==> src/rtl/seg_scan_ctrl_pkg.sv <==
// Shared definitions for the seven-segment scan controller.
// State encodings, BCD limits and counter sizing.
package seg_scan_ctrl_pkg;

  localparam logic [0:0] ST_BLANK = 1'b0;
  localparam logic [0:0] ST_SHOW  = 1'b1;

  localparam int         BCD_W   = 4;
  localparam logic [3:0] BCD_MAX = 4'd9;

  function automatic int cnt_width(
    input int a,
    input int b
  );
    return $clog2(((a > b) ? a : b) + 1);
  endfunction

endpackage

==> src/rtl/seg_scan_timer.sv <==
// Slot timer: counts up to a selectable terminal value,
// flags it, and wraps to zero on the next edge.
module seg_scan_timer #(
  parameter int CW = 4
) (
  input  logic          clk,
  input  logic          reset,
  input  logic [CW-1:0] lim_i,
  output logic          tc_o
);

  logic [CW-1:0] cnt_q;
  logic [CW-1:0] cnt_d;

  assign tc_o  = (cnt_q == lim_i);
  assign cnt_d = tc_o ? '0 : cnt_q + CW'(1);

  always_ff @(posedge clk) begin
    if (reset) cnt_q <= '0;
    else       cnt_q <= cnt_d;
  end

endmodule

==> src/rtl/seg_scan_ctrl.sv <==
// Time-multiplexed digit scanner with blanking gaps
// and frame-synchronous double-buffered snapshots.
module seg_scan_ctrl
  import seg_scan_ctrl_pkg::*;
#(
  parameter int NUM_DIGITS   = 4,
  parameter int REFRESH_DIV  = 50000,
  parameter int BLANK_CYCLES = 500
) (
  input  logic                      clk,
  input  logic                      reset,
  input  logic [4*NUM_DIGITS-1:0]   digits_in,
  input  logic                      load,
  input  logic                      lz_suppress,
  input  logic [NUM_DIGITS-1:0]     dp_mask,
  output logic [3:0]                digit_code,
  output logic [NUM_DIGITS-1:0]     digit_en,
  output logic                      dp,
  output logic                      frame_done
);

  localparam int IW = $clog2(NUM_DIGITS);
  localparam int SW = BCD_W * NUM_DIGITS;
  localparam int CW = cnt_width(REFRESH_DIV, BLANK_CYCLES);
  localparam logic [IW-1:0] LAST = IW'(NUM_DIGITS - 1);

  logic [0:0]            state_q, state_d;
  logic [IW-1:0]         idx_q, idx_d;
  logic [SW-1:0]         shadow_q, shadow_d;
  logic [SW-1:0]         pend_q, pend_d;
  logic                  pend_v_q, pend_v_d;
  logic [3:0]            code_q, code_d;
  logic [NUM_DIGITS-1:0] en_q, en_d;
  logic                  dp_q, dp_d;
  logic                  fd_q, fd_d;

  logic          tc;
  logic          boundary;
  logic [CW-1:0] lim;
  logic [3:0]    cur;
  logic          zacc;
  logic          sup;

  assign lim = (state_q == ST_SHOW) ? CW'(REFRESH_DIV - 1)
                                    : CW'(BLANK_CYCLES - 1);

  seg_scan_timer #(
    .CW (CW)
  ) u_timer (
    .clk   (clk),
    .reset (reset),
    .lim_i (lim),
    .tc_o  (tc)
  );

  assign boundary = (state_q == ST_SHOW) && tc && (idx_q == LAST);

  always_comb begin
    state_d  = tc ? ~state_q : state_q;
    idx_d    = idx_q;
    shadow_d = shadow_q;
    pend_d   = pend_q;
    pend_v_d = pend_v_q;
    if ((state_q == ST_SHOW) && tc) begin
      idx_d = (idx_q == LAST) ? '0 : idx_q + IW'(1);
    end
    // A load landing on the boundary itself wins over any pending snapshot
    if (boundary) begin
      if (load) begin
        shadow_d = digits_in;
        pend_v_d = 1'b0;
      end else if (pend_v_q) begin
        shadow_d = pend_q;
        pend_v_d = 1'b0;
      end
    end else if (load) begin
      pend_d   = digits_in;
      pend_v_d = 1'b1;
    end
  end

  always_comb begin
    cur  = shadow_d[BCD_W*idx_d +: BCD_W];
    zacc = 1'b1;
    sup  = 1'b0;
    for (int i = NUM_DIGITS - 1; i > 0; i--) begin
      zacc = zacc & (shadow_d[BCD_W*i +: BCD_W] == 4'd0);
      if (idx_d == IW'(i)) sup = zacc & lz_suppress;
    end
    code_d = cur;
    en_d   = '0;
    dp_d   = 1'b0;
    fd_d   = boundary;
    if (state_d == ST_SHOW) begin
      if (!sup && (cur <= BCD_MAX)) begin
        en_d = NUM_DIGITS'(1) << idx_d;
      end
      dp_d = dp_mask[idx_d] & ~sup;
    end
  end

  always_ff @(posedge clk) begin
    if (reset) begin
      state_q  <= ST_BLANK;
      idx_q    <= '0;
      shadow_q <= '0;
      pend_q   <= '0;
      pend_v_q <= 1'b0;
      code_q   <= '0;
      en_q     <= '0;
      dp_q     <= 1'b0;
      fd_q     <= 1'b0;
    end else begin
      state_q  <= state_d;
      idx_q    <= idx_d;
      shadow_q <= shadow_d;
      pend_q   <= pend_d;
      pend_v_q <= pend_v_d;
      code_q   <= code_d;
      en_q     <= en_d;
      dp_q     <= dp_d;
      fd_q     <= fd_d;
    end
  end

  assign digit_code = code_q;
  assign digit_en   = en_q;
  assign dp         = dp_q;
  assign frame_done = fd_q;

endmodule
==> config.mk <==
export PLATFORM = asap7
export DESIGN_NAME = seg_scan_ctrl
export DESIGN_NICKNAME = d
export VERILOG_FILES = /design/src/rtl/seg_scan_ctrl_pkg.sv /design/src/rtl/seg_scan_timer.sv /design/src/rtl/seg_scan_ctrl.sv
export SDC_FILE = /design/constraint.sdc
export NUM_CORES = 1
export LEC_CHECK = 0
export BUFFER_PORTS_ARGS = -buffer_cell BUFx2_ASAP7_75t_R
export CAP_MARGIN = 25
export CORE_MARGIN = 1
export CORE_UTILIZATION = 55
export CORNER = TC
export DETAILED_ROUTE_END_ITERATION = 8
export HOLD_SLACK_MARGIN = 15.0
export PLACE_DENSITY_LB_ADDON = 0.05
export SLEW_MARGIN = 25
export SYNTH_ARGS = -nofsm -noshare
export SYNTH_HDL_FRONTEND = slang
export SYNTH_SLANG_ARGS = --single-unit
==> constraint.sdc <==
# times in ps, capacitances in fF
create_clock -name clk -period 1060 [get_ports clk]
set_input_delay 212 -clock clk [delete_from_list [all_inputs] [get_ports clk]]
set_output_delay 212 -clock clk [all_outputs]
set_load 10 [all_outputs]
Word level (Yosys, flattened, before mapping)
Cells that the tools add are included.
W data, S select, Z words.
Storage, ports and cells
  bits in registers: 62
  latch bits: 0
  bits in writable memories: 0
  ROM bits: 0
  bits of input ports: 24
  output and inout port bits: 10
  memories kept: 0
Operators by class
  $add $sub $neg: 2
  multipliers: 0
  divide/modulo/power cells: 0
  magnitude comparators: 2
  equal/unequal tests: 5
  shifts and indexed selects: 2
  muxes and demuxes: 12
  bitwise operators: 11
  reduce and logical (&&, ||, !) cells: 12
Operators by type and width (number)
  $mux W16: 4
  $add A16 B1 Y16 const B: 1
  $eq A16 B16 Y1: 1
  $shiftx A16 B5 Y4: 1
  $logic_not A4 Y1: 3
  $and A1 B1 Y1: 6
  $eq A2 B2 Y1 const B: 3
  $reduce_or A2 Y1: 3
  $mux W1: 5
  $not A1 Y1: 5
  $le A4 B4 Y1 const B: 1
  $mux W2: 2
  $shl A1 B2 Y4 const A: 1
  $logic_and A1 B1 Y1: 3
  $lt A2 B3 Y1 const B: 1
  $reduce_or A3 Y1: 1
  $add A2 B1 Y2 const B: 1
  $bmux W1 S2: 1
  $eq A2 B1 Y1 const B: 1
  $reduce_and A2 Y1: 1
  $logic_not A1 Y1: 1

Logic depth before layout (Yosys ltp)
Gate-level depths: netlist (run 1).
  depth after elaboration: 14
  depth in mapped cells: 11
  mapped depth without buffers: 9

Hierarchy
Synthesis (run 1) repeated with hierarchy kept, for this count alone.
Second synthesis, totals
  cells, all modules: 356
  area, all modules: 47.706 um^2
By module, submodules not included
  seg_scan_ctrl: instances 1, cells each 258, area an instance 32.951 um^2, seq. area each 13.414 um^2
  seg_scan_timer: instances 1, cells each 98, area an instance 14.755 um^2, seq. area each 4.666 um^2

Worst setup path after synthesis (run 1)
OpenSTA, ideal clock, no wires.
  kind: in2reg
  start point: input port load
  end point: register en_q[0] (netlist: digit_en[0])
  setup time: 20.5 ps
  data arrival time: 471.4 ps
  data required time: 1039.5 ps
  path slack: 568.1 ps
  stages on the path: 9
  buffers on the path: 0
  cell sequence: INVx1 -> OA211x2 -> AO21x1 -> OR4x2 -> NAND2x1 -> OA21x2 -> AO32x1 -> AO221x2 -> AND4x2
On the way
  word-level cells in the longest chain between the ends: 11
  elaborated cells on any way between the ends: 19
Ends and longest elaborated chain
  from (decl): RTL line seg_scan_ctrl.sv:13  | input logic load,
  $mux W16 (*): RTL line seg_scan_ctrl.sv:69  | if (load) begin
  $mux W16 (*): RTL line seg_scan_ctrl.sv:68  | if (boundary) begin
  parallel branches: the longest is 6 deep, another holds $le A4 B4 Y1
  $logic_and A1 B1 Y1 (*): RTL line seg_scan_ctrl.sv:95  | if (!sup && (cur <= BCD_MAX)) begin
  $not A1 Y1 (no line) (*)
  $reduce_or A3 Y1 (no line) (*)
  to (signal assigned): RTL line seg_scan_ctrl.sv:120  | en_q <= en_d;
  to (decl): RTL line seg_scan_ctrl.sv:33  | logic [NUM_DIGITS-1:0] en_q, en_d;
Mark *: on every way between the ends.
A chain may end at the register's enable or synchronous reset.

Worst setup path after layout (run 1)
Ends and elaborated chain as after synthesis.

==> metrics.txt, run 1 <==
# IOs 34; Slew HR 0.329; DRC violations left 0; Inserted Diodes 0; All-Layer GR Usage 0.0898; cell family with most CP delay compound AO/OA/AOI/OAI gates; root buffer cell BUFx2; Final nets 425; Worst Skew 6.57 ps; CP Launch Type primary input; YS warnings 1; Post-synth top flop DFFHQNx1; Max Root-Sink Buffers 2; DRT Pass-1 Iters 4; GR Overflow Total 0; global-route wire length before repair 1.48 mm; Post-Syn Nets 399; Max Freq 1820 MHz; final setup vio count 0; status completed; Yosys cell types 40; Routed WL 899 um; CTS Buf Count 9; vias in the first global route 3,164; CTS tree done; Peak VDD IR 0.751 mV; cell chain of the critical path BUFx2 > INVx1 > OA211x2 > AO21x1 > OR4x2 > NAND2x1 > OA21x2 > AO32x1 > AO221x2 > AND4x2; htree depth 3; post-route minimum period 548 ps; fin crit share 0.517; worst-path maximum fanout 30; Core Region 85.3 um2; share of the yosys chip area belonging to registers 0.375; Synth Instances 375; commonest non-fill, non-tap cell in the layout DFFHQNx1; slowest stage cell, crit path BUFx2; proportion of layout cells with a drive suffix above 1 0.347; row count 34; max cap viols 0; Initial Util 0.565; die height 11.4 um; Hold Vio Cnt, Final 0; crit path kind primary input to flop; via count 3,375; PwrDens 2560 nW/um2; routability congestion estimate 0.539; Post-DRT Antenna Nets 0; largest net degree at the start of global routing 31; Leak 0.0472 uW; Syn Std Cell Area 48.2 um2; worst skew pair latency 62 ps; power consumption 135 uW; die area 129 um2; Port Buffers 33; clock sink count 62; post-DR wirelength/cell 1.90 um; Worst Setup End Kind flop; hold_buf cts 0; HP Class flop to flop; WP buf/inv 2; most frequent cells in the layout DFFHQNx1, BUFx2, NAND2x1; Area Overhead vs Synth 9.37%; post-CTS setup buffers 0; Post-CTS Resized 0; Slew @ Worst Pin 215 ps; Worst-path clk slew 32 ps; dpl hpwl 659 um; die width 11.4 um; async set-or-reset flop fraction in the synthesized netlist 0; slowest stage delay, CP 62 ps; syn_area_per_cell 0.129 um2; worst path required time 1106 ps; First DRT Iteration DRCs 82; synthesized flop and latch total 62; Pins Over Slew Limit 0; DR vias/cell 7.12; unrepaired setup endpoints after global routing no; arrival time at the worst endpoint 594 ps; setup_tns 0 ps
==> sequential cells by signal, summed over array words and instances, names as in the netlist <==
signal         flops
pend_v_q           1
digit_en           4
frame_done         1
state_q            1
pend_q            16
u_timer.cnt_q     16
dp                 1
digit_code         4
shadow_q          16
idx_q              2
==> cell type report <==
cell class | instances | area, um2
clock buffers | 15 | 1.62
clock inverters | 1 | 0.0729
fillers | 459 | 32.5
inverters | 40 | 1.75
multi-input cells | 255 | 26.8
flip-flops and latches | 62 | 18.1
well taps | 68 | 1.98
repair buffers | 33 | 2.41
==> report_power, final <==
group          internal, uW  total [uW]  switching, uW  leakage, uW
combinational          5.97        11.7           5.74       0.0314
clock                  26.4        51.2           24.8      0.00205
sequential             70.3        72.0           1.73       0.0137
==> metrics by stage <==
step | cells | instance area, um2 | util | hold slack [ps] | worst slack [ps]
after floorplan | 375 | 48.2 | - | 62.9 | 568
after global placement | 458 | 51.0 | 0.599 | 64.9 | 455
after detailed placement | 458 | 51.0 | 0.599 | 65.1 | 447
after CTS | 474 | 52.7 | 0.619 | 64.1 | 514
after global routing | 474 | 52.7 | 0.619 | 65.6 | 505
final | 474 | 52.7 | 0.619 | 64.3 | 512
==> metal layers <==
| metal | track usage | wire (um) | up-vias |
|---|---|---|---|
| M1 | - | - | 1368 |
| M2 | 0.222 | 400 | 1814 |
| M3 | 0.163 | 391 | 170 |
| M4 | 0.0291 | 82 | 23 |
| M5 | 0.0268 | 25 | 0 |
| M6 | 0 | 0 | 0 |
| M7 | 0 | 0 | - |
==> synth_stat cells, drive strengths merged, types with 4 or more instances <==
| cell type | n | area (um2) |
|---|---|---|
| NOR2 | 18 | 1.63 |
| INV | 40 | 1.75 |
| AND2 | 17 | 1.55 |
| OR4 | 10 | 1.08 |
| NAND2 | 42 | 3.67 |
| AND3 | 30 | 2.62 |
| OA21 | 8 | 0.816 |
| AOI21 | 4 | 0.467 |
| AO31 | 4 | 0.933 |
| OR3 | 15 | 1.33 |
| DFFHQN | 62 | 18.1 |
| OR2 | 11 | 1.05 |
| AND4 | 12 | 1.31 |
| OA211 | 27 | 3.15 |
| BUF | 18 | 1.56 |
| AO21 | 23 | 2.01 |
| AOI22 | 4 | 0.583 |
==> worst min-delay path, stage by stage (launching register included) <==
cell and delay [ps]:
DFFHQNx1 52, OA22x2 22, NOR2x1 9
==> final timing paths <==
check             slack (ps)  depth (start not counted)               startpoint                 endpoint
setup / recovery         512                         10                     load   digit_en[0]$_SDFF_PP0_
hold / removal            64                          2  shadow_q[15]$_SDFF_PP0_  shadow_q[15]$_SDFF_PP0_
setup reg to reg         558                          5       state_q$_SDFF_PP0_   pend_q[2]$_SDFFE_PP0P_
hold reg to reg           64                          2  shadow_q[15]$_SDFF_PP0_  shadow_q[15]$_SDFF_PP0_
==> cell families after synthesis <==
| logic type | share of synthesized area |
|---|---|
| AO/OA/AOI/OAI | 0.215 |
| XOR/XNOR | 0.0166 |
| buffers and inverters | 0.0686 |
| flip-flops | 0.375 |
| AND/OR/NAND/NOR | 0.325 |
No activity file was read; power rests on OpenSTA's default activity.
==> run 2: changes to the inputs <==
- clock period: 1060 -> 526 ps (I/O delays scaled with it)
==> run 2 against run 1 <==
Final area rose by 0.33%. Critical endpoint is now digit_en[1]$_SDFF_PP0_. First-iteration DRC count rose by 41%. Sequential share of layout area fell by 0.11 points. Clock-buffer cell count fell by 1. Final cell count rose by 1.1%. Die area did not move. Wire length fell by 0.11%. Highest routed layer unchanged. Clock skew fell by 0.27 ps.
==> metrics.txt, run 2 (synthesis results as in run 1) <==
Final nets 430 (+1.2%); Final Instance Area 52.9 um2 (+0.33%); # IOs 34 (unchanged); global-route wire length before repair 1.50 mm (+1.3%); Peak VDD IR 1.58 mV (+110%); status completed; crit path kind flop to flop; DRT Pass-1 Iters 4 (unchanged); die height 11.4 um (unchanged); max cap viols 0 (unchanged); largest net degree at the start of global routing 25 (-19%); die width 11.4 um (unchanged); CP Launch Type flop; final setup vio count 0 (unchanged); commonest non-fill, non-tap cell in the layout DFFHQNx1; Pins Over Slew Limit 0 (unchanged); WL M3 406 um (+3.8%); Leak 0.0473 uW (+0.27%); unrepaired setup endpoints after global routing no; CTS tree done; DR vias/cell 7.04 (-1.2%); Hold Vio Cnt, Final 0 (unchanged); die area 129 um2 (unchanged); Reg2Reg Setup Slack 67 ps (-491 ps); Post-DRT Antenna Nets 0 (unchanged); Port Buffers 33 (unchanged); hold path startpoint shadow_q[15]$_SDFF_PP0_; arrival time at the worst endpoint 509 ps (-86 ps); M4 WL 77 um (-6.1%); HP Class flop to flop; hold_buf cts 0 (unchanged); slowest stage delay, CP 76 ps (+14 ps); Worst setup endpoint digit_en[1]$_SDFF_PP0_; Worst Skew 6.30 ps (-0.270 ps); Slew @ Worst Pin 162 ps (-52.4 ps); Worst Setup End Kind flop; routability congestion estimate 0.543 (+0.70%); Initial Util 0.565 (unchanged); pre-CTS setup slack 66.1 ps (-381 ps); area post-placement 51.5 um2 (+0.86%); GR Overflow Total 0 (unchanged); Post-CTS Resized 0 (unchanged); Worst-path clk slew 33 ps (+2 ps); Worst Reg-to-Reg Cells 9 (+4); via count 3,371 (-0.12%); cell chain of the critical path OR3x1 > NAND2x1 > AND3x1 > AND3x1 > OA211x2 > AO221x2 > AO32x1 > AO221x2 > AND4x2; worst skew pair latency 63 ps (about the same); All-Layer GR Usage 0.0918 (+0.00195); Max Root-Sink Buffers 2 (unchanged); Area Overhead vs Synth 9.74%; fin crit share 0.873; proportion of layout cells with a drive suffix above 1 0.355 (+0.00794); CTS Buf Count 9 (unchanged); CP startpoint state_q$_SDFF_PP0_; First DRT Iteration DRCs 116 (+41%); row count 34 (unchanged); worst r2r src state_q$_SDFF_PP0_; worst-path maximum fanout 12 (-60%); Top Registers pend_q x16, shadow_q x16, u_timer.cnt_q x16; dpl hpwl 664 um (+0.80%); DRC violations left 0 (unchanged); worst setup margin 66.6 ps (-445 ps); htree depth 3 (unchanged); Max Freq 2180 MHz; M2 WL 390 um (-2.5%); slowest stage cell, crit path DFFHQNx1; post-CTS setup buffers 0 (unchanged); vias in the first global route 3,176 (+0.38%); most frequent cells in the layout DFFHQNx1, BUFx2, NAND2x1; post-DR wirelength/cell 1.87 um (-1.2%); post-route minimum period 459 ps; root buffer cell BUFx2; PwrDens 4890 nW/um2 (+91%); worst r2r dst digit_en[1]$_SDFF_PP0_; Slew HR 0.493 (+0.164); clock sink count 62 (unchanged); Routed WL 898 um (-0.11%); Inserted Diodes 0 (unchanged); setup_tns 0 ps (unchanged); final hold slack 64.8 ps (+0.539 ps); worst path required time 575 ps (-531 ps); Core Region 85.3 um2 (unchanged)
[run 2: cell types whose count changed in the layout (fill, tap and decap cells not counted), sizes merged]
cell / delta
BUF: +4
INV: +1
[run 2: stage by stage]
| step | total power (uW) | util | instances |
|---|---|---|---|
| 2_1_floorplan | 170 | - | 375 |
| 3_3_place_gp | 175 | 0.604 | 463 |
| 3_5_place_dp | 175 | 0.604 | 463 |
| 4_1_cts | 259 | 0.621 | 479 |
| 5_1_grt | 265 | 0.621 | 479 |
| 6_report | 259 | 0.621 | 479 |
[run 2: layout make-up]
class                           count  area, um2
Inverter                           40       1.75
Clock inverter                      2      0.146
Fill cell                         492       32.4
Multi-Input combinational cell    255       26.8
Clock buffer                       14       1.28
Timing Repair Buffer               38       2.84
Tap cell                           68       1.98
Sequential cell                    62       18.1
[run 2: layer usage]
metal	vias to the layer above	GRT usage	part of all wire
M1	1378	-	-
M5	0	0.0262	0.026
M3	153	0.167	0.45
M2	1818	0.227	0.43
M6	0	0	0
M7	-	0	0
M4	22	0.0294	0.086
[run 2: worst min path at each step]
| stage | to | slack, ps | cells past startpoint |
|---|---|---|---|
| finish | shadow_q[15]$_SDFF_PP0_ | 65 | 2 |
| global route | shadow_q[3]$_SDFF_PP0_ | 64 | 3 |
| CTS | shadow_q[15]$_SDFF_PP0_ | 65 | 2 |
| detailed placement | shadow_q[15]$_SDFF_PP0_ | 66 | 2 |
| global placement | shadow_q[7]$_SDFF_PP0_ | 65 | 2 |
| floorplan | shadow_q[7]$_SDFF_PP0_ | 63 | 2 |
[run 2: power by group]
group | internal, uW | leakage (uW) | switching (uW)
Sequential | 142 | 0.0137 | 3.37
Clock | 38.6 | 0.00155 | 51.0
Combinational | 12.4 | 0.0321 | 11.8
Total | 193 | 0.0473 | 66.2
[run 2: worst max-delay path, delay by kind of cell, from the launching register on]
family / cells / cell delay, ps
compound gates: 4 / 133
flops: 1 / 76
simple gates: 5 / 233
==> run 3: changes to the inputs <==
- ABC_AREA: not set -> 1
==> run 3 against run 2 <==
Via count up 10%. Fmax increased by 1.7%. Register-to-register slack improved by 8 ps. Wire length up 11%. Die area increased by 15%. Global-route usage shrank 0.46 points. Final cell count rose by 17%. Sequential share of layout area decreased by 4.7 points. Synthesized cell count increased by 21%. Combinational power is 11% higher. Power is 4.0% higher. Clock skew up 0.20 ps. Critical endpoint is now digit_en[3]$_SDFF_PP0_. Largest cell class unchanged.
==> metrics.txt, run 3 <==
Core Region 101 um2 (+18%); Synth Instances 453 (+21%); worst skew pair latency 64 ps (about the same); CP Launch Type flop; most common cell in the netlist INVx1; Area Overhead vs Synth 8.00%; hold path startpoint pend_q[0]$_SDFFE_PP0P_; PwrDens 4380 nW/um2 (-10%); Clk pwr share 0.366 (+0.020); Cell Count, Final, Fillers Out 561 (+17%); Initial Util 0.564 (-0.00154); die area 148 um2 (+15%); DR vias/cell 6.63 (-5.9%); Slew @ Worst Pin 196 ps (+34.0 ps); Leak 0.0545 uW (+15%); syn_area_per_cell 0.126 um2 (-2.3%); Synth area leader DFFHQNx1; xor/xnor share of the synthesized area 0.0374 (+0.0208); share of the yosys chip area belonging to registers 0.318 (-0.0572); max cap viols 0 (unchanged); crit path kind flop to flop; routability congestion estimate 0.569 (+4.9%); compound-cell area share of the yosys netlist 0.255 (+0.0400); row count 37 (+8.8%); setup_tns 0 ps (unchanged); Post-Syn Nets 477 (+20%); All-Layer GR Usage 0.0872 (-0.00462); Inserted Diodes 0 (unchanged); via count 3,717 (+10%); fillcell total 555 (+13%); DRT Pass-1 Iters 4 (unchanged); GR Overflow Total 0 (unchanged); worst-path maximum fanout 14 (+2); WL M3 425 um (+4.7%); YS warnings 1 (unchanged); Port Buffers 33 (unchanged); share of the synthesized area in the top cell type 0.318 (-0.0572); M4 WL 85 um (+10%); global-route wire length before repair 1.67 mm (+11%); status completed; post-DR wirelength/cell 1.78 um (-4.9%); Top Registers pend_q x16, shadow_q x16, u_timer.cnt_q x16; arrival time at the worst endpoint 500 ps (-8 ps); final setup vio count 0 (unchanged); post-CTS setup buffers 0 (unchanged); simple-gate portion of the synthesized area 0.300 (-0.0250); die height 12.2 um (+7.1%); htree depth 3 (unchanged); dpl hpwl 763 um (+15%); unrepaired setup endpoints after global routing no; synthesized flop and latch total 62 (unchanged); DRC violations left 0 (unchanged); root buffer cell BUFx2; most frequent cells in the layout INVx1, DFFHQNx1, NOR2x1; hold_buf cts 0 (unchanged); Seq pwr share 0.534 (-0.026); Final Instance Area 61.4 um2 (+16%); Routed WL 1.00 mm (+11%); switching power total 68.1 uW (+2.8%); async set-or-reset flop fraction in the synthesized netlist 0 (unchanged); top sig layer M5; Yosys cell types 34 (-15%); proportion of layout cells with a drive suffix above 1 0.298 (-0.0575); largest family of logic cells by synthesized area simple AND/OR/NAND/NOR gates; Post-CTS Resized 0 (unchanged); adder-cell share of the synthesized area 0 (unchanged); Pins Over Slew Limit 0 (unchanged); area post-placement 59.8 um2 (+16%); worst path required time 575 ps (about the same); post-route minimum period 452 ps (-7.76 ps); Worst Setup End Kind flop; fin crit share 0.859 (-0.0148); Hold Vio Cnt, Final 0 (unchanged); Combinational Power Share 0.100 (+0.006); Syn Std Cell Area 56.9 um2 (+18%); die width 12.2 um (+7.1%); Int Pwr 201 uW (+4.4%); worst r2r src state_q$_SDFF_PP0_; clock sink count 62 (unchanged); largest net degree at the start of global routing 25 (unchanged); largest cells by area after synthesis DFFHQNx1, OA21x2, NOR2x1, NAND2x1, OAI21x1; HP Class flop to flop; Post-synth top flop DFFHQNx1; Worst-path clk slew 30 ps (-3 ps); synth cell count leaders INVx1, DFFHQNx1, NOR2x1; commonest non-fill, non-tap cell in the layout INVx1; CTS tree done; Post-DRT Antenna Nets 0 (unchanged); Sw Share 0.253 (-0.00279); Peak VDD IR 1.46 mV (-8.0%); # IOs 34 (unchanged); Placed Cells 545 (+18%); M2 WL 470 um (+21%); Slew HR 0.387 (-0.106); Final nets 506 (+18%); CP startpoint state_q$_SDFF_PP0_; Max Freq 2210 MHz (+1.7%); Worst Skew 6.50 ps (+0.200 ps); vias in the first global route 3,442 (+8.4%); CTS Buf Count 9 (unchanged); First DRT Iteration DRCs 93 (-20%); Max Root-Sink Buffers 2 (unchanged)
-- run 3: cell type report --
cell class / count / area [um2] / area share
repair buffers: 37 / 2.76 / 0.0449
multi-input cells: 303 / 33.7 / 0.548
inverters: 69 / 3.15 / 0.0513
flip-flops and latches: 62 / 18.1 / 0.294
well taps: 74 / 2.16 / 0.0351
clock buffers: 15 / 1.53 / 0.0249
clock inverters: 1 / 0.0729 / 0.00119
-- run 3: cell families (layout without fill, tap and decap cells) --
logic type             count (synthesis)  after routing
flip-flops                            62             62
XOR/XNOR                              13             13
AND/OR/NAND/NOR                      163            163
buffers and inverters                 88            122
AO/OA/AOI/OAI                        127            127
-- run 3: worst max-delay path: stages (launching register included) --
cell      delay [ps]
DFFHQNx1          89
BUFx3             54
AO21x1            34
NAND2x1           25
NOR3x2            46
XOR2x2            75
NOR2x1            23
AOI21x1           17
NOR2x1            15
AOI21x1           23
NAND3x1           20
NOR2x1            13
-- run 3: path summary, 6_finish.rpt --
path / to / slack, ps / depth (start not counted)
setup / recovery: digit_en[3]$_SDFF_PP0_ / 74 / 11
setup reg to reg: digit_en[3]$_SDFF_PP0_ / 74 / 11
hold / removal: pend_q[0]$_SDFFE_PP0P_ / 54 / 1
hold reg to reg: pend_q[0]$_SDFFE_PP0P_ / 54 / 1
-- run 3: power by group through the flow --
stage          sequential (uW)  clock, uW  combinational, uW
2_1_floorplan              150          0               21.5
3_3_place_gp               150          0               26.8
3_5_place_dp               150          0               26.9
4_1_cts                    144       99.2               27.0
5_1_grt                    144        104               28.3
6_report                   144       98.6               26.9
-- run 3: per-stage QoR --
step                power [uW]  hold WS [ps]   util  setup WS [ps]
floorplan                  171          53.5      -            126
global placement           177          55.1  0.593           64.2
detailed placement         177          55.6  0.593           63.9
CTS                        270          54.7  0.609           74.7
global route               276          52.5  0.609           59.2
finish                     269          54.2  0.609           74.4
-- run 3: metal layers --
metal | vias to the layer above | track usage
M1 | 1531 | -
M2 | 1990 | 0.233
M3 | 175 | 0.146
M4 | 21 | 0.0286
M5 | 0 | 0.0235
M6 | 0 | 0
M7 | - | 0
